<file path="src/rtl/gp_lpddr5_cmd_scheduler.sv">
// gp_lpddr5_cmd_scheduler
// Single-bank LPDDR5 command scheduler. It accepts ACT / RD16 / WR16 / PRE
// requests one at a time. It expands ACT into the two-cycle ACT1/ACT2 pair
// and RD16/WR16 into CAS followed by the data command. It enforces tRCD,
// tRP and tRFC, and it inserts periodic refreshes. A refresh closes the open
// row first if needed.
//
// Ports
//   ck_t       : clock, all state updates on the rising edge
//   ddr_reset  : asynchronous active-high reset
//   req_valid  : a command request is present
//   req_cmd    : 0 = ACT, 1 = RD16, 2 = WR16, 3 = PRE
//   req_ready  : request accepted this cycle (handshake = req_valid & req_ready)
//   cs         : chip select, high only in cycles that carry a command
//   ca[0:6]    : command/address bus, all zero when idle
//   row_open   : the modelled bank is active
//   ref_busy   : a refresh is pending or in progress
//   err        : one-cycle pulse after an illegal request was accepted
//
// cs/ca are registered. The command decided in a given state appears on the
// bus in the following cycle. The ACT2 state is therefore the cycle in which
// ACT1 is on the bus, and it launches ACT2.
module gp_lpddr5_cmd_scheduler #(
  parameter int T_RCD  = 4,
  parameter int T_RP   = 4,
  parameter int T_REFI = 64,
  parameter int T_RFC  = 8
) (
  input  logic       ck_t,
  input  logic       ddr_reset,
  input  logic       req_valid,
  input  logic [1:0] req_cmd,
  output logic       req_ready,
  output logic       cs,
  output logic [0:6] ca,
  output logic       row_open,
  output logic       ref_busy,
  output logic       err
);

  localparam int MAX_A = (T_RCD > T_RP) ? T_RCD : T_RP;
  localparam int MAX_B = (T_REFI > T_RFC) ? T_REFI : T_RFC;
  localparam int MAXP  = (MAX_A > MAX_B) ? MAX_A : MAX_B;
  localparam int TW    = $clog2(MAXP + 1);

  localparam logic [0:6] CA_NOP    = 7'b0000000;
  localparam logic [0:6] CA_ACT1   = 7'b1110000;
  localparam logic [0:6] CA_ACT2   = 7'b1100000;
  localparam logic [0:6] CA_CAS_WR = 7'b0011100;
  localparam logic [0:6] CA_CAS_RD = 7'b0011010;
  localparam logic [0:6] CA_WR16   = 7'b0110000;
  localparam logic [0:6] CA_RD16   = 7'b1000000;
  localparam logic [0:6] CA_PRE    = 7'b0001111;
  localparam logic [0:6] CA_REF    = 7'b0001110;

  localparam logic [1:0] CMD_ACT  = 2'd0;
  localparam logic [1:0] CMD_RD16 = 2'd1;
  localparam logic [1:0] CMD_WR16 = 2'd2;
  localparam logic [1:0] CMD_PRE  = 2'd3;

  typedef enum logic [3:0] {
    S_IDLE,
    S_ACT2,
    S_TRCD_WAIT,
    S_CAS,
    S_RDWR,
    S_TRP_WAIT,
    S_REF_PRE,
    S_REF_CMD,
    S_TRFC_WAIT
  } state_t;

  state_t        state_reg, state_next;
  logic          cs_reg, cs_next;
  logic [0:6]    ca_reg, ca_next;
  logic          row_open_reg, row_open_next;
  logic          ref_busy_reg, ref_busy_next;
  logic          err_reg, err_next;
  logic          is_wr_reg, is_wr_next;
  logic [TW-1:0] trcd_reg, trcd_next;
  logic [TW-1:0] trp_reg, trp_next;
  logic [TW-1:0] trfc_reg, trfc_next;
  logic [TW-1:0] ref_cnt_reg, ref_cnt_next;
  logic          ref_busy_clr;
  logic          ready;

  // Ready is gated by reset as well, because the reset state (IDLE with
  // expired timers) would otherwise look ready.
  assign ready = !ddr_reset && (state_reg == S_IDLE) && !ref_busy_reg &&
                 (trp_reg == '0) && (trfc_reg == '0);

  always_ff @(posedge ck_t or posedge ddr_reset) begin
    if (ddr_reset) begin
      state_reg    <= S_IDLE;
      cs_reg       <= 1'b0;
      ca_reg       <= CA_NOP;
      row_open_reg <= 1'b0;
      ref_busy_reg <= 1'b0;
      err_reg      <= 1'b0;
      is_wr_reg    <= 1'b0;
      trcd_reg     <= '0;
      trp_reg      <= '0;
      trfc_reg     <= '0;
      ref_cnt_reg  <= TW'(T_REFI - 1);
    end else begin
      state_reg    <= state_next;
      cs_reg       <= cs_next;
      ca_reg       <= ca_next;
      row_open_reg <= row_open_next;
      ref_busy_reg <= ref_busy_next;
      err_reg      <= err_next;
      is_wr_reg    <= is_wr_next;
      trcd_reg     <= trcd_next;
      trp_reg      <= trp_next;
      trfc_reg     <= trfc_next;
      ref_cnt_reg  <= ref_cnt_next;
    end
  end

  always_comb begin
    state_next    = state_reg;
    cs_next       = 1'b0;
    ca_next       = CA_NOP;
    row_open_next = row_open_reg;
    err_next      = 1'b0;
    is_wr_next    = is_wr_reg;
    ref_busy_clr  = 1'b0;
    // All timers count down and stick at zero unless reloaded below.
    trcd_next     = (trcd_reg != '0) ? trcd_reg - 1'b1 : '0;
    trp_next      = (trp_reg != '0) ? trp_reg - 1'b1 : '0;
    trfc_next     = (trfc_reg != '0) ? trfc_reg - 1'b1 : '0;
    ref_cnt_next  = (ref_cnt_reg != '0) ? ref_cnt_reg - 1'b1 : '0;

    case (state_reg)
      S_IDLE: begin
        if (ref_busy_reg) begin
          if (row_open_reg) begin
            cs_next       = 1'b1;
            ca_next       = CA_PRE;
            row_open_next = 1'b0;
            trp_next      = TW'(T_RP - 1);
            state_next    = S_REF_PRE;
          end else if (trp_reg == '0) begin
            cs_next      = 1'b1;
            ca_next      = CA_REF;
            ref_cnt_next = TW'(T_REFI - 1);
            trfc_next    = TW'(T_RFC - 1);
            state_next   = S_REF_CMD;
          end
        end else if (req_valid && ready) begin
          case (req_cmd)
            CMD_ACT: begin
              if (!row_open_reg) begin
                cs_next    = 1'b1;
                ca_next    = CA_ACT1;
                state_next = S_ACT2;
              end else begin
                err_next = 1'b1;
              end
            end
            CMD_RD16, CMD_WR16: begin
              if (row_open_reg) begin
                is_wr_next = (req_cmd == CMD_WR16);
                // CAS may go out next cycle only if tRCD is already satisfied.
                if (trcd_reg == '0) begin
                  cs_next    = 1'b1;
                  ca_next    = (req_cmd == CMD_WR16) ? CA_CAS_WR : CA_CAS_RD;
                  state_next = S_CAS;
                end else begin
                  state_next = S_TRCD_WAIT;
                end
              end else begin
                err_next = 1'b1;
              end
            end
            default: begin  // PRE
              if (row_open_reg) begin
                cs_next       = 1'b1;
                ca_next       = CA_PRE;
                row_open_next = 1'b0;
                trp_next      = TW'(T_RP - 1);
                state_next    = S_TRP_WAIT;
              end else begin
                err_next = 1'b1;
              end
            end
          endcase
        end
      end

      S_ACT2: begin
        cs_next       = 1'b1;
        ca_next       = CA_ACT2;
        row_open_next = 1'b1;
        trcd_next     = TW'(T_RCD - 1);
        state_next    = S_IDLE;
      end

      S_TRCD_WAIT: begin
        if (trcd_reg == '0) begin
          cs_next    = 1'b1;
          ca_next    = is_wr_reg ? CA_CAS_WR : CA_CAS_RD;
          state_next = S_CAS;
        end
      end

      S_CAS: begin
        cs_next    = 1'b1;
        ca_next    = is_wr_reg ? CA_WR16 : CA_RD16;
        state_next = S_RDWR;
      end

      S_RDWR: state_next = S_IDLE;

      // Leave one cycle early so IDLE coincides with the timer reaching zero
      // and the next command can be launched exactly tRP after PRE.
      S_TRP_WAIT: begin
        if (trp_reg <= TW'(1)) state_next = S_IDLE;
      end

      S_REF_PRE: begin
        if (trp_reg == '0) begin
          cs_next      = 1'b1;
          ca_next      = CA_REF;
          ref_cnt_next = TW'(T_REFI - 1);
          trfc_next    = TW'(T_RFC - 1);
          state_next   = S_REF_CMD;
        end
      end

      S_REF_CMD: state_next = S_TRFC_WAIT;

      S_TRFC_WAIT: begin
        if (trfc_reg <= TW'(1)) begin
          state_next   = S_IDLE;
          ref_busy_clr = 1'b1;
        end
      end

      default: state_next = S_IDLE;
    endcase

    // ref_busy rises in the cycle the refresh counter reads zero. The counter
    // stays at zero while a refresh is deferred, so ref_busy stays high until
    // the tRFC wait completes.
    ref_busy_next = ref_busy_clr ? 1'b0 : (ref_busy_reg || (ref_cnt_next == '0));
  end

  assign req_ready = ready;
  assign cs        = cs_reg;
  assign ca        = ca_reg;
  assign row_open  = row_open_reg;
  assign ref_busy  = ref_busy_reg;
  assign err       = err_reg;

endmodule
</file>
<file path="config.mk">
export PLATFORM = ihp-sg13g2
export DESIGN_NAME = gp_lpddr5_cmd_scheduler
export DESIGN_NICKNAME = d
export VERILOG_FILES = /design/src/rtl/gp_lpddr5_cmd_scheduler.sv
export SDC_FILE = /design/constraint.sdc
export NUM_CORES = 1
export LEC_CHECK = 0
export BUFFER_PORTS_ARGS = -buffer_cell sg13g2_buf_2
export CORE_MARGIN = 25
export CORE_UTILIZATION = 55
export CTS_BUF_LIST = sg13g2_buf_8 sg13g2_buf_16
export CTS_CLUSTER_SIZE = 6
export DETAILED_ROUTE_END_ITERATION = 10
export GPL_TIMING_DRIVEN = 0
export PLACE_DENSITY = 0.8
export RECOVER_POWER = 100
export SLEW_MARGIN = 20
export SYNTH_ARGS = -nofsm -noshare
export SYNTH_HDL_FRONTEND = slang
export SYNTH_SLANG_ARGS = --single-unit
</file>
<file path="constraint.sdc">
create_clock -name ck_t -period 4.4 [get_ports ck_t]
set_input_delay 0.66 -clock ck_t [delete_from_list [all_inputs] [get_ports ck_t]]
set_output_delay 0.66 -clock ck_t [all_outputs]
set_load 0.02 [all_outputs]
</file>
---- After elaboration in Yosys (flattened, before gate mapping) ----
Cells that the tools add are included.
cells by class
  reductions and logical operators ........ 25
  $add $sub $neg .......................... 4
  equality and inequality tests ........... 17
  order comparisons ....................... 2
  muxes and demuxes ....................... 66
  bitwise operators ....................... 1
operator list
  operator                                                                          number
  7-bit 2-to-1 mux                                                                  20
  4-bit 2-to-1 mux                                                                  13
  7-bit one-hot mux with 2 select lines                                             3
  7-bit one-hot mux with 5 select lines                                             1
  7-bit logical NOT                                                                 4
  4-bit one-hot mux with 7 select lines                                             1
  7-bit nonzero test                                                                4
  7-bit by 1-bit subtractor with 7-bit output, second input constant                4
  1-bit 2-to-1 mux                                                                  19
  5-bit 2-to-1 mux                                                                  3
  7-bit by 1-bit less-or-equal comparator with 1-bit output, second input constant  2
  4-bit by 3-bit == test with 1-bit output, second input constant                   3
  4-bit by 2-bit == test with 1-bit output, second input constant                   2
  4-bit != test, second input constant                                              2
  4-bit one-hot mux with 2 select lines                                             1
  7-bit AND reduction                                                               1
  3-bit 2-to-1 mux                                                                  2
  2-bit != test, second input constant                                              3
  1-bit logical AND                                                                 5
  5-bit AND reduction                                                               1
  4-bit by 1-bit == test with 1-bit output, second input constant                   1
  4-bit == test, second input constant                                              1
  4-bit logical NOT                                                                 1
  4-bit by 3-bit != test with 1-bit output, second input constant                   1
  14 further kinds                                                                  17
word-level totals
  input port bits ......................... 5
  register bits after elaboration ......... 44
  logic and storage cells ................. 126

---- Depth between registers and ports, before layout ----
Gate-level depths: netlist (run 1).
  depth in word-level cells ............... 9
  mapped depth ............................ 7
  mapped depth without buffers ............ 6

---- Worst setup path after synthesis (run 1) ----
OpenSTA, ideal clock, no wires.
  path kind ............................... input-to-output
  from .................................... in ddr_reset
  to ...................................... out req_ready
  path buffers ............................ 0
  stages .................................. 3
  setup slack ............................. 1773 ps
  arrival time ............................ 1967 ps
  path through ............................ inv_1 nand3b_1 nor3_1
on the way
  word-level cells in the longest chain between the ends .. 5
RTL lines
  item                                line  RTL
  from (decl)                         30    input logic ddr_reset,
  1-bit logical NOT (no source line)  --
  1-bit logical AND (3 in series)     89    assign ready = !ddr_reset && (state_reg == S_IDLE) && !ref_busy_reg &&
  1-bit logical AND                   90    (trp_reg == '0) && (trfc_reg == '0);
  to (decl)                           33    output logic req_ready,
No other way between the ends.

---- Final worst setup path (run 1) ----
  from .................................... reg state_reg[2]
  to ...................................... out req_ready
on the way
  word-level cells in the longest chain between the ends .. 5
RTL lines
  item                             line  RTL
  from (decl)                      73    state_t state_reg, state_next;
  from (signal assigned)           106   state_reg <= state_next;
  4-bit logical NOT                89
  1-bit logical AND (3 in series)  89
  1-bit logical AND                90
No other way between the ends.

==> out/qor.yml, run 1 <==
final_design_area_no_fill_um2: 4550
syn_area_um2: 4140
ir_drop_mv: 1.56
wl_metal4_um: 137
drc: 0
dpl_cell_area_um2: 4380
drv_cap: 0
ant_nets: 0
grt_pass1_wl_um: 11200
finalNetCount: 302
finalCritPeriodShare_pct: 55.2
max_stage_delay_ps: 470
internal_power_mw: 1.04
syn_inst: 257
die-area_um2: 18700
holdCritPathClass: "register to register"
vias: 1924
yosysWarnings: 1
clock_latency_ps: 170
crit_type: "register to output port"
critPathTopFamily: "simple AND/OR/NAND/NOR gates"
hold_buffers: 0
path_buf_inv: 3
clkTransAtPathRegs_ps: 30
startpoint_type: "register"
max_freq_ghz: 0.412
synth_area_leaders: "dfrbpq_1 (52%), o21ai_1 (6.1%), nand2_1 (4.7%)"
dp_hpwl_um: 5050
antenna_found_initial: 0
multiInputGateArea_um2: 1830
combPwrFrac_pct: 28.3
grt_max_degree: 9
cts_buffers: 9
drv_fanout: 0
tapCellCount: 0
slew_violations: 0
die_h_um: 137
synth_top_area_share_pct: 52.0
crit_top_cell: "buf_1"
cts.sinks: 44
max-slew-margin-rel_pct: 78.2
htreeDepth: 3
pwr-share-clk_pct: 17.5
core_um2: 7150
area_growth_pct: 9.76
p_sw_uw: 405
wl_per_cell_um: 22.1
path_cells: "dlygate4sd2_1 -> buf_1 -> nor4_1 -> nand2_1 -> nor3_1 -> buf_1"
wirelength_um: 6610
post_synth_num_cell_types: 32
final_layout_size_suffix_gt1_share_pct: 6.35
regArea_um2: 2160
pwr_density_cell_nw_per_um2: 319
ys.flop_type: "dfrbpq_1"
leakagePower_nw: 185
root_buffer: "buf_8"
crit_path_top_delay_cell: "nor4_1"
n_fill_cell: 378
start_util_pct: 58.0
switching_share_pct: 27.9
utilization_pct: 63.7
n_antenna_cell: 0
clockBufferDepth: 2
ys_seq_area_share_pct: 52.0
portBuffers: 15
path_max_fanout: 8
synth_fp_nets: 262
postCtsSetupRepairBufs: 0
fin_crit_ps: 2430
viasPerCell: 6.43
ys_seq_elements: 44
fin_skew_ps: 3.38
routabilityCongestion: 0.459
cts_tree: "built"
rsz0062_at_grt: "false"
status: "completed"
die_w_um: 137
first_iter_violations: 154
tightest_slew_ps: 545
drt-metal2-wl_um: 3320
seq_power_share_pct: 54.1
grtUsageTotal_pct: 5.08
grt-ovfl-total: 0
grt_pass1_vias: 1952
finalSetupViolations: 0
num_rows: 22
fin_tns_setup_ps: 0
syn_avg_cell_area_um2: 16.1
critPathCaptureType: "output port"
drt_pass1_iterations: 4
arrival_ps: 1770
wl_metal3_um: 3160
post_cts_resized: 0
ios: 17
crit_required_ps: 3740
yosysTopAreaCell: "dfrbpq_1"
finalHoldViolCount: 0
final cells by class:
type	count	area share, %
Buffer	8	1.48
Clock buffer	9	4.67
Clock inverter	4	0.479
Inverter	9	1.08
Multi-Input combinational cell	196	40.2
Sequential cell	44	47.4
Timing Repair Buffer	29	4.75
stage by stage:
| step | setup slack (ps) | total power [mW] | instances | hold slack [ps] |
|---|---|---|---|---|
| CTS | 1980 | 1.47 | 299 | 275 |
| detailed placement | 1970 | 1.21 | 286 | 267 |
| global route | 1790 | 1.54 | 299 | 288 |
| global placement | 1360 | 1.19 | 272 | 259 |
| finish | 1970 | 1.45 | 299 | 274 |
| floorplan | 1770 | 1.09 | 257 | 249 |
kinds of logic after synthesis:
| kind of cell | synth area share, % |
|---|---|
| AO/OA/AOI/OAI | 11.6 |
| XOR/XNOR | 2.45 |
| buffers and inverters | 2.85 |
| flip-flops | 52.0 |
| AND/OR/NAND/NOR | 31.0 |
layout by cell type (no fill, tap or decap), types with 2 or more instances in the layout:
cell	n
a21oi_1	21
and2_1	5
buf_1	32
buf_2	4
buf_8	9
dfrbpq_1	44
inv_1	13
nand2_1	28
nand2b_1	13
nand3_1	12
nand4_1	2
nor2_1	22
nor2b_1	8
nor3_1	17
nor4_1	6
o21ai_1	28
or2_1	8
or3_1	6
or4_1	2
or4_2	2
xnor2_1	5
xor2_1	2
final timing paths:
path / from / end / slack (ps) / cells after the start
worst max-delay path: state_reg[2] / req_ready / 1970 / 6
worst min-delay path: trcd_reg[6] / trcd_reg[6] / 270 / 2
worst max register to register: state_reg[2] / ca[5] / 2350 / 8
worst min register to register: trcd_reg[6] / trcd_reg[6] / 270 / 2
max in group asynchronous: ddr_reset / state_reg[0] / 3190 / 4
min in group asynchronous: ddr_reset / trp_reg[5] / 860 / 3
Yosys cell counts, drive strengths merged (4+ instances only):
cell / number
nand3: 12
o21ai: 28
or3: 6
or4: 4
a21oi: 22
nand2b: 13
nor2: 22
inv: 9
buf: 8
nand2: 29
or2: 9
dfrbpq: 44
nor3: 17
and2: 5
nor2b: 8
nor4: 7
xnor2: 5
metal layers:
| layer | up-vias | track usage, % | share of wire (%) |
|---|---|---|---|
| Metal4 | 0 | 0 | 2.1 |
| Metal5 | - | 0 | 0 |
| Metal3 | 40 | 8.68 | 48 |
| Metal1 | 1008 | - | - |
| Metal2 | 876 | 12.0 | 50 |
tightest hold or removal path, cell delays in order, from the launching register on:
cell	delay, ps
dfrbpq_1	180
nand2_1	40
nor2_1	30
power groups by stage:
| stage | sequential (mW) | clock, mW | combinational (mW) |
|---|---|---|---|
| after CTS | 0.786 | 0.259 | 0.422 |
| final | 0.785 | 0.254 | 0.411 |
| after floorplan | 0.797 | 0 | 0.298 |
| after global routing | 0.796 | 0.276 | 0.467 |
| after global placement | 0.790 | 0 | 0.396 |
| after detailed placement | 0.790 | 0 | 0.419 |
Note: power is estimated with default switching activity, not from simulation.
==> inputs of run 2 (changes only) <==
--- a/config.mk
+++ b/config.mk
@@ -5,6 +5,7 @@
 export SDC_FILE = /design/constraint.sdc
 export NUM_CORES = 1
 export LEC_CHECK = 0
+export ABC_AREA = 1
 export BUFFER_PORTS_ARGS = -buffer_cell sg13g2_buf_2
 export CORE_MARGIN = 25
 export CORE_UTILIZATION = 55
==> constraint.sdc (replaced) <==
create_clock -name ck_t -period 2.5 [get_ports ck_t]
set_input_delay 0.375 -clock ck_t [delete_from_list [all_inputs] [get_ports ck_t]]
set_output_delay 0.375 -clock ck_t [all_outputs]
set_load 0.02 [all_outputs]
==> run 2 against run 1 <==
Effect of this change: flip-flop and latch count did not move; core utilization down 1.4 points; clock skew shrank 1.3 ps; via count decreased by 9.7%; design area decreased by 3.8%; worst hold slack improved by 7.1 ps; non-clock buffer count decreased by 12; critical path type is now register to register; critical endpoint is now cs.
==> out/qor.yml, run 2 <==
finalSetupViolations: 0
multiInputGateArea_um2: 1570
die-area_um2: 18300
yosysWarnings: 1
path_buf_inv: 1
ios: 17
syn_inst: 268
htreeDepth: 3
holdCritPathClass: "register to register"
drv_fanout: 0
tightest_slew_ps: 228
wl_metal4_um: 196
postCtsSetupRepairBufs: 0
clockBufferDepth: 2
ant_nets: 0
die_w_um: 135
synth_fp_nets: 273
max_stage_delay_ps: 210
arrival_ps: 1710
wl_per_cell_um: 19.7
antenna_found_initial: 0
die_h_um: 135
min_delay_path_depth: 2
max_freq_ghz: 0.604
wirelength_um: 6030
slew_violations: 0
path_cells: "nor2_1 -> nand2_1 -> inv_1 -> nand2_1 -> nor2_1 -> nand3_1 -> nor3_1 -> nor2b_1 -> nand2_1 -> nand2_1 -> nand3_1"
grt_pass1_vias: 1813
routabilityCongestion: 0.469
synth.top_cells.by_count: "dfrbpq_1 (44), nand2_1 (42), inv_1 (40), nor2_1 (40), a21oi_1 (21)"
first_iter_violations: 76
dpl_cell_area_um2: 4200
pwr_density_cell_nw_per_um2: 599
finalCritPeriodShare_pct: 66.2
r2r_setup_slack_ps: 840
n_antenna_cell: 0
synth_area_leaders: "dfrbpq_1 (54%), nand2_1 (7.6%), nor2_1 (7.3%)"
min_to: "trcd_reg[6]"
finalNetCount: 309
post_cts_resized: 0
ys_seq_area_share_pct: 54.0
final_common_cell: "inv_1"
fin_crit_ps: 1660
ir_drop_mv: 2.74
regArea_um2: 2160
ys.flop_type: "dfrbpq_1"
num_rows: 22
area_growth_pct: 9.69
n_fill_cell: 391
syn_avg_cell_area_um2: 14.9
finalHoldViolCount: 0
hold_buffers: 0
status: "completed"
wl_metal3_um: 2550
max-slew-margin-rel_pct: 90.9
crit_required_ps: 2550
start_util_pct: 56.8
grt_max_degree: 9
grt_pass1_wl_um: 10100
crit_top_cell: "nand2_1"
critPathTopFamily: "simple AND/OR/NAND/NOR gates"
yosysTopAreaCell: "dfrbpq_1"
core_um2: 7030
grt-ovfl-total: 0
crit_type: "register to register"
fin_skew_ps: 2.10
syn_area_um2: 3990
root_buffer: "buf_8"
viasPerCell: 5.68
drt-metal2-wl_um: 3280
hp-start: "trcd_reg[6]"
crit_path_top_delay_cell: "dfrbpq_1"
path_max_fanout: 5
yosysMostFrequentCell: "dfrbpq_1"
critPathCaptureType: "register"
startpoint_type: "register"
layout_common_cells: "inv_1 (45), nor2_1 (44), nand2_1 (44), dfrbpq_1 (44), buf_1 (22)"
reg2reg_to: "cs"
rsz0062_at_grt: "false"
r2r-start: "state_reg[2]"
dp_hpwl_um: 4750
fin_cells: 306
vias: 1738
leakagePower_nw: 182
ys_seq_elements: 44
drc: 0
fin_tns_setup_ps: 0
drv_cap: 0
cts_buffers: 9
post_synth_num_cell_types: 27
tapCellCount: 0
grtUsageTotal_pct: 5.01
dp_cells: 293
portBuffers: 16
clock_latency_ps: 170
final_layout_size_suffix_gt1_share_pct: 6.21
reg2reg_depth: 11
clkTransAtPathRegs_ps: 30
final_design_area_no_fill_um2: 4380
cts_tree: "built"
cts.sinks: 44
synth_top_area_share_pct: 54.0
drt_pass1_iterations: 4
==> run 2: cell types whose count changed after synthesis, moves of 4 or more <==
| cell | before | now |
|---|---|---|
| inv_1 | 9 | 40 |
| nor2_1 | 22 | 40 |
| nand2_1 | 27 | 42 |
| o21ai_1 | 28 | 17 |
| or2_1 | 8 | 0 |
| nand2b_1 | 13 | 6 |
| nor2_2 | 0 | 7 |
| nor3_1 | 16 | 9 |
| or3_1 | 6 | 0 |
| buf_1 | 5 | 0 |
| nor2b_1 | 8 | 3 |
| nor4_2 | 4 | 0 |
==> run 2: final cells by class <==
class / count / share of cell area [%]
Timing Repair Buffer: 25 / 4.27
Clock buffer: 9 / 4.85
Multi-Input combinational cell: 182 / 35.9
Inverter: 42 / 5.27
Clock inverter: 4 / 0.498
Sequential cell: 44 / 49.3
==> run 2: report_power, final <==
part           switching [mW]  internal, mW
combinational           0.447         0.279
clock                   0.174         0.269
sequential              0.110          1.34
total                   0.731          1.89
==> run 2: worst max path at each step <==
stage	cells past startpoint	to	slack (ps)	start
2_1_floorplan	1	ca[0]	1150	ddr_reset
5_1_grt	11	cs	650	state_reg[2]
6_report	11	cs	840	state_reg[2]
3_3_place_gp	2	trp_reg[0]	820	ddr_reset
4_1_cts	10	state_reg[0]	1020	trp_reg[0]
3_5_place_dp	10	state_reg[0]	1040	trp_reg[0]
==> run 2: metrics by stage <==
| stage | setup WS, ps | hold slack [ps] | util [%] | power (mW) |
|---|---|---|---|---|
| after global routing | 651 | 293 | 62.3 | 2.79 |
| final | 844 | 281 | 62.3 | 2.62 |
| after global placement | 821 | 269 | 58.9 | 2.19 |
| after floorplan | 1150 | 258 | - | 2.02 |
| after detailed placement | 1040 | 271 | 59.8 | 2.22 |
| after CTS | 1020 | 281 | 63.1 | 2.67 |
==> run 2: per-layer routing <==
metal	part of all wire (%)	GRT usage, %	vias up
Metal1	-	-	965
Metal2	54	12.9	736
Metal4	3.3	0	0
Metal5	0	0	-
Metal3	42	7.76	37
==> run 2: logic make-up (layout without fill, tap and decap cells) <==
group / after synthesis / count (layout) / share of synthesized area [%]
AOI/OAI and AO/OA: 42 / 42 / 9.91
xor gates and xnor gates: 7 / 7 / 2.55
buffers and inverters: 42 / 80 / 5.91
DFF: 44 / 44 / 54.0
and+or+nand+nor: 133 / 133 / 27.6
==> run 2: worst register-to-register path, stage delays in order (launching register included) <==
cell,delay (ps)
dfrbpq_1,210
nor2_1,110
nand2_1,130
inv_1,140
nand2_1,140
nor2_1,110
nand3_1,210
nor3_1,210
nor2b_1,130
nand2_1,60
nand2_1,60
nand3_1,50
==> inputs of run 3 (changes only) <==
--- a/config.mk
+++ b/config.mk
@@ -8,12 +8,12 @@
 export ABC_AREA = 1
 export BUFFER_PORTS_ARGS = -buffer_cell sg13g2_buf_2
 export CORE_MARGIN = 25
-export CORE_UTILIZATION = 55
+export CORE_UTILIZATION = 53
 export CTS_BUF_LIST = sg13g2_buf_8 sg13g2_buf_16
 export CTS_CLUSTER_SIZE = 6
 export DETAILED_ROUTE_END_ITERATION = 10
 export GPL_TIMING_DRIVEN = 0
-export PLACE_DENSITY = 0.8
+export PLACE_DENSITY = 0.81
 export RECOVER_POWER = 100
 export SLEW_MARGIN = 20
 export SYNTH_ARGS = -nofsm -noshare
==> constraint.sdc (replaced) <==
create_clock -name ck_t -period 1.5 [get_ports ck_t]
set_input_delay 0.225 -clock ck_t [delete_from_list [all_inputs] [get_ports ck_t]]
set_output_delay 0.225 -clock ck_t [all_outputs]
set_load 0.02 [all_outputs]
==> run 3 against run 2 <==
Effect of this change: sequential power up 69%; register-to-register slack got worse by 710 ps; critical path depth is 1 higher; design area is 2.9% higher; worst hold slack got worse by 1.3 ps; combinational power is 79% higher; final cell count is 2.6% higher; die area up 2.4%; largest power group unchanged.
==> out/qor.yml, run 3 (synthesis gave the netlist of run 2 again) <==
drt_pass1_iterations: 4
path_buf_inv: 4
grt_max_degree: 9
grt-ovfl-total: 0
vias: 1820
wl_metal3_um: 2710
wirelength_um: 6590
fin_skew_ps: 3.46
metal4_usage_pct: 0
clockBufferDepth: 2
arrival_ps: 1400
num_rows: 22
cts.sinks: 44
finalSetupViolations: 0
critPathCaptureType: "register"
status: "completed"
die-area_um2: 18700
final_layout_size_suffix_gt1_share_pct: 11.8
tightest_slew_ps: 252
max_stage_delay_ps: 210
max_freq_ghz: 0.732
drt-metal2-wl_um: 3820
setup_slack_ps: 133
utilization_pct: 63.1
crit_path_top_delay_cell: "dfrbpq_1"
grt_use_metal2_pct: 13.1
n_antenna_cell: 0
slew_violations: 0
fin_cells: 314
tapCellCount: 0
wl_per_cell_um: 21.0
pwr-share-clk_pct: 16.6
post-place-ws_ps: 4.20
p_sw_mw: 1.30
crit_type: "register to register"
drv_fanout: 0
fin_crit_ps: 1370
dp_hpwl_um: 4860
startpoint_type: "register"
finalNetCount: 317
dp_cells: 292
holdCritPathClass: "register to register"
start_util_pct: 55.8
grt_pass1_wl_um: 10400
final_common_cell: "inv_1"
use_metal3_pct: 7.72
max-slew-margin-rel_pct: 90.0
first_iter_violations: 95
combPwrFrac_pct: 28.9
root_buffer: "buf_8"
final_design_area_no_fill_um2: 4510
totalPowerFinal_mw: 4.49
ant_nets: 0
fin_tns_setup_ps: 0
area_growth_pct: 12.9
dpl_cell_area_um2: 4190
die_w_um: 137
grtUsageTotal_pct: 5.05
drv_cap: 0
htreeDepth: 3
switching_share_pct: 28.9
clock_latency_ps: 170
top_usage_layer: "Metal2"
path_max_fanout: 5
ios: 17
finalHoldViolCount: 0
clkTransAtPathRegs_ps: 30
leakagePower_nw: 188
ir_drop_mv: 8.22
internal_power_mw: 3.19
crit_required_ps: 1540
viasPerCell: 5.80
finalCritPeriodShare_pct: 91.1
wl_metal4_um: 53
seq_power_share_pct: 54.5
portBuffers: 16
routabilityCongestion: 0.458
pwr_density_cell_nw_per_um2: 997
worst_hold_slack_ps: 280
path_cells: "nor2_2 -> nand2_2 -> inv_4 -> nand2_2 -> nor2_2 -> nand3_1 -> buf_4 -> inv_2 -> nor2_1 -> inv_1 -> nand3_1 -> o21ai_1"
die_h_um: 137
cts_buffers: 9
antenna_found_initial: 0
drc: 0
core_um2: 7150
critPathTopFamily: "simple AND/OR/NAND/NOR gates"
grt_pass1_vias: 1782
cts_tree: "built"
layout_common_cells: "inv_1 (43), dfrbpq_1 (42), nand2_1 (41)"
[run 3: layout make-up]
class,instances,area (um2)
fill,370,2640
sequential,44,2160
multi-input combinational,182,1620
timing repair buffer,33,254
inverter,42,238
clock buffer,9,212
clock inverter,4,21.8
[run 3: repair_timing]
| item | 4_1_cts | 5_1_grt |
|---|---|---|
| gates resized for setup | 0 | 8 |
| setup buffers | 1 | 8 |
| pin swaps | 1 | 4 |
| setup endpoints to repair | 3 | 8 |
| hold buffers | 0 | 0 |
[run 3: power by group through the flow]
stage | Combinational [mW] | Clock, mW | Sequential [mW]
after CTS | 1.28 | 0.757 | 2.43
after floorplan | 0.898 | 0 | 2.46
final | 1.30 | 0.747 | 2.45
after global routing | 1.46 | 0.800 | 2.49
after global placement | 1.21 | 0 | 2.43
after detailed placement | 1.27 | 0 | 2.45
[run 3: path summary, 6_finish.rpt]
check	end	slack, ps	start	cells past startpoint
min in group asynchronous	is_wr_reg	490	ddr_reset	3
max	state_reg[1]	130	state_reg[2]	12
min reg2reg	trp_reg[6]	280	trp_reg[6]	2
max in group asynchronous	state_reg[3]	700	ddr_reset	4
min	trp_reg[6]	280	trp_reg[6]	2
max reg2reg	state_reg[1]	130	state_reg[2]	12
[run 3: layer usage]
| metal | part of all wire, % | up-vias |
|---|---|---|
| Metal2 | 58 | 819 |
| Metal3 | 41 | 19 |
| Metal1 | - | 979 |
| Metal4 | 0.80 | 3 |
| Metal5 | 0.17 | - |
[run 3: worst reg2reg max path: cells and delay by family, from the launching register on]
kind | cells | stage delay, ps
AND/OR/NAND/NOR | 7 | 650
flip-flops | 1 | 210
buffers and inverters | 4 | 240
AO/OA/AOI/OAI | 1 | 130
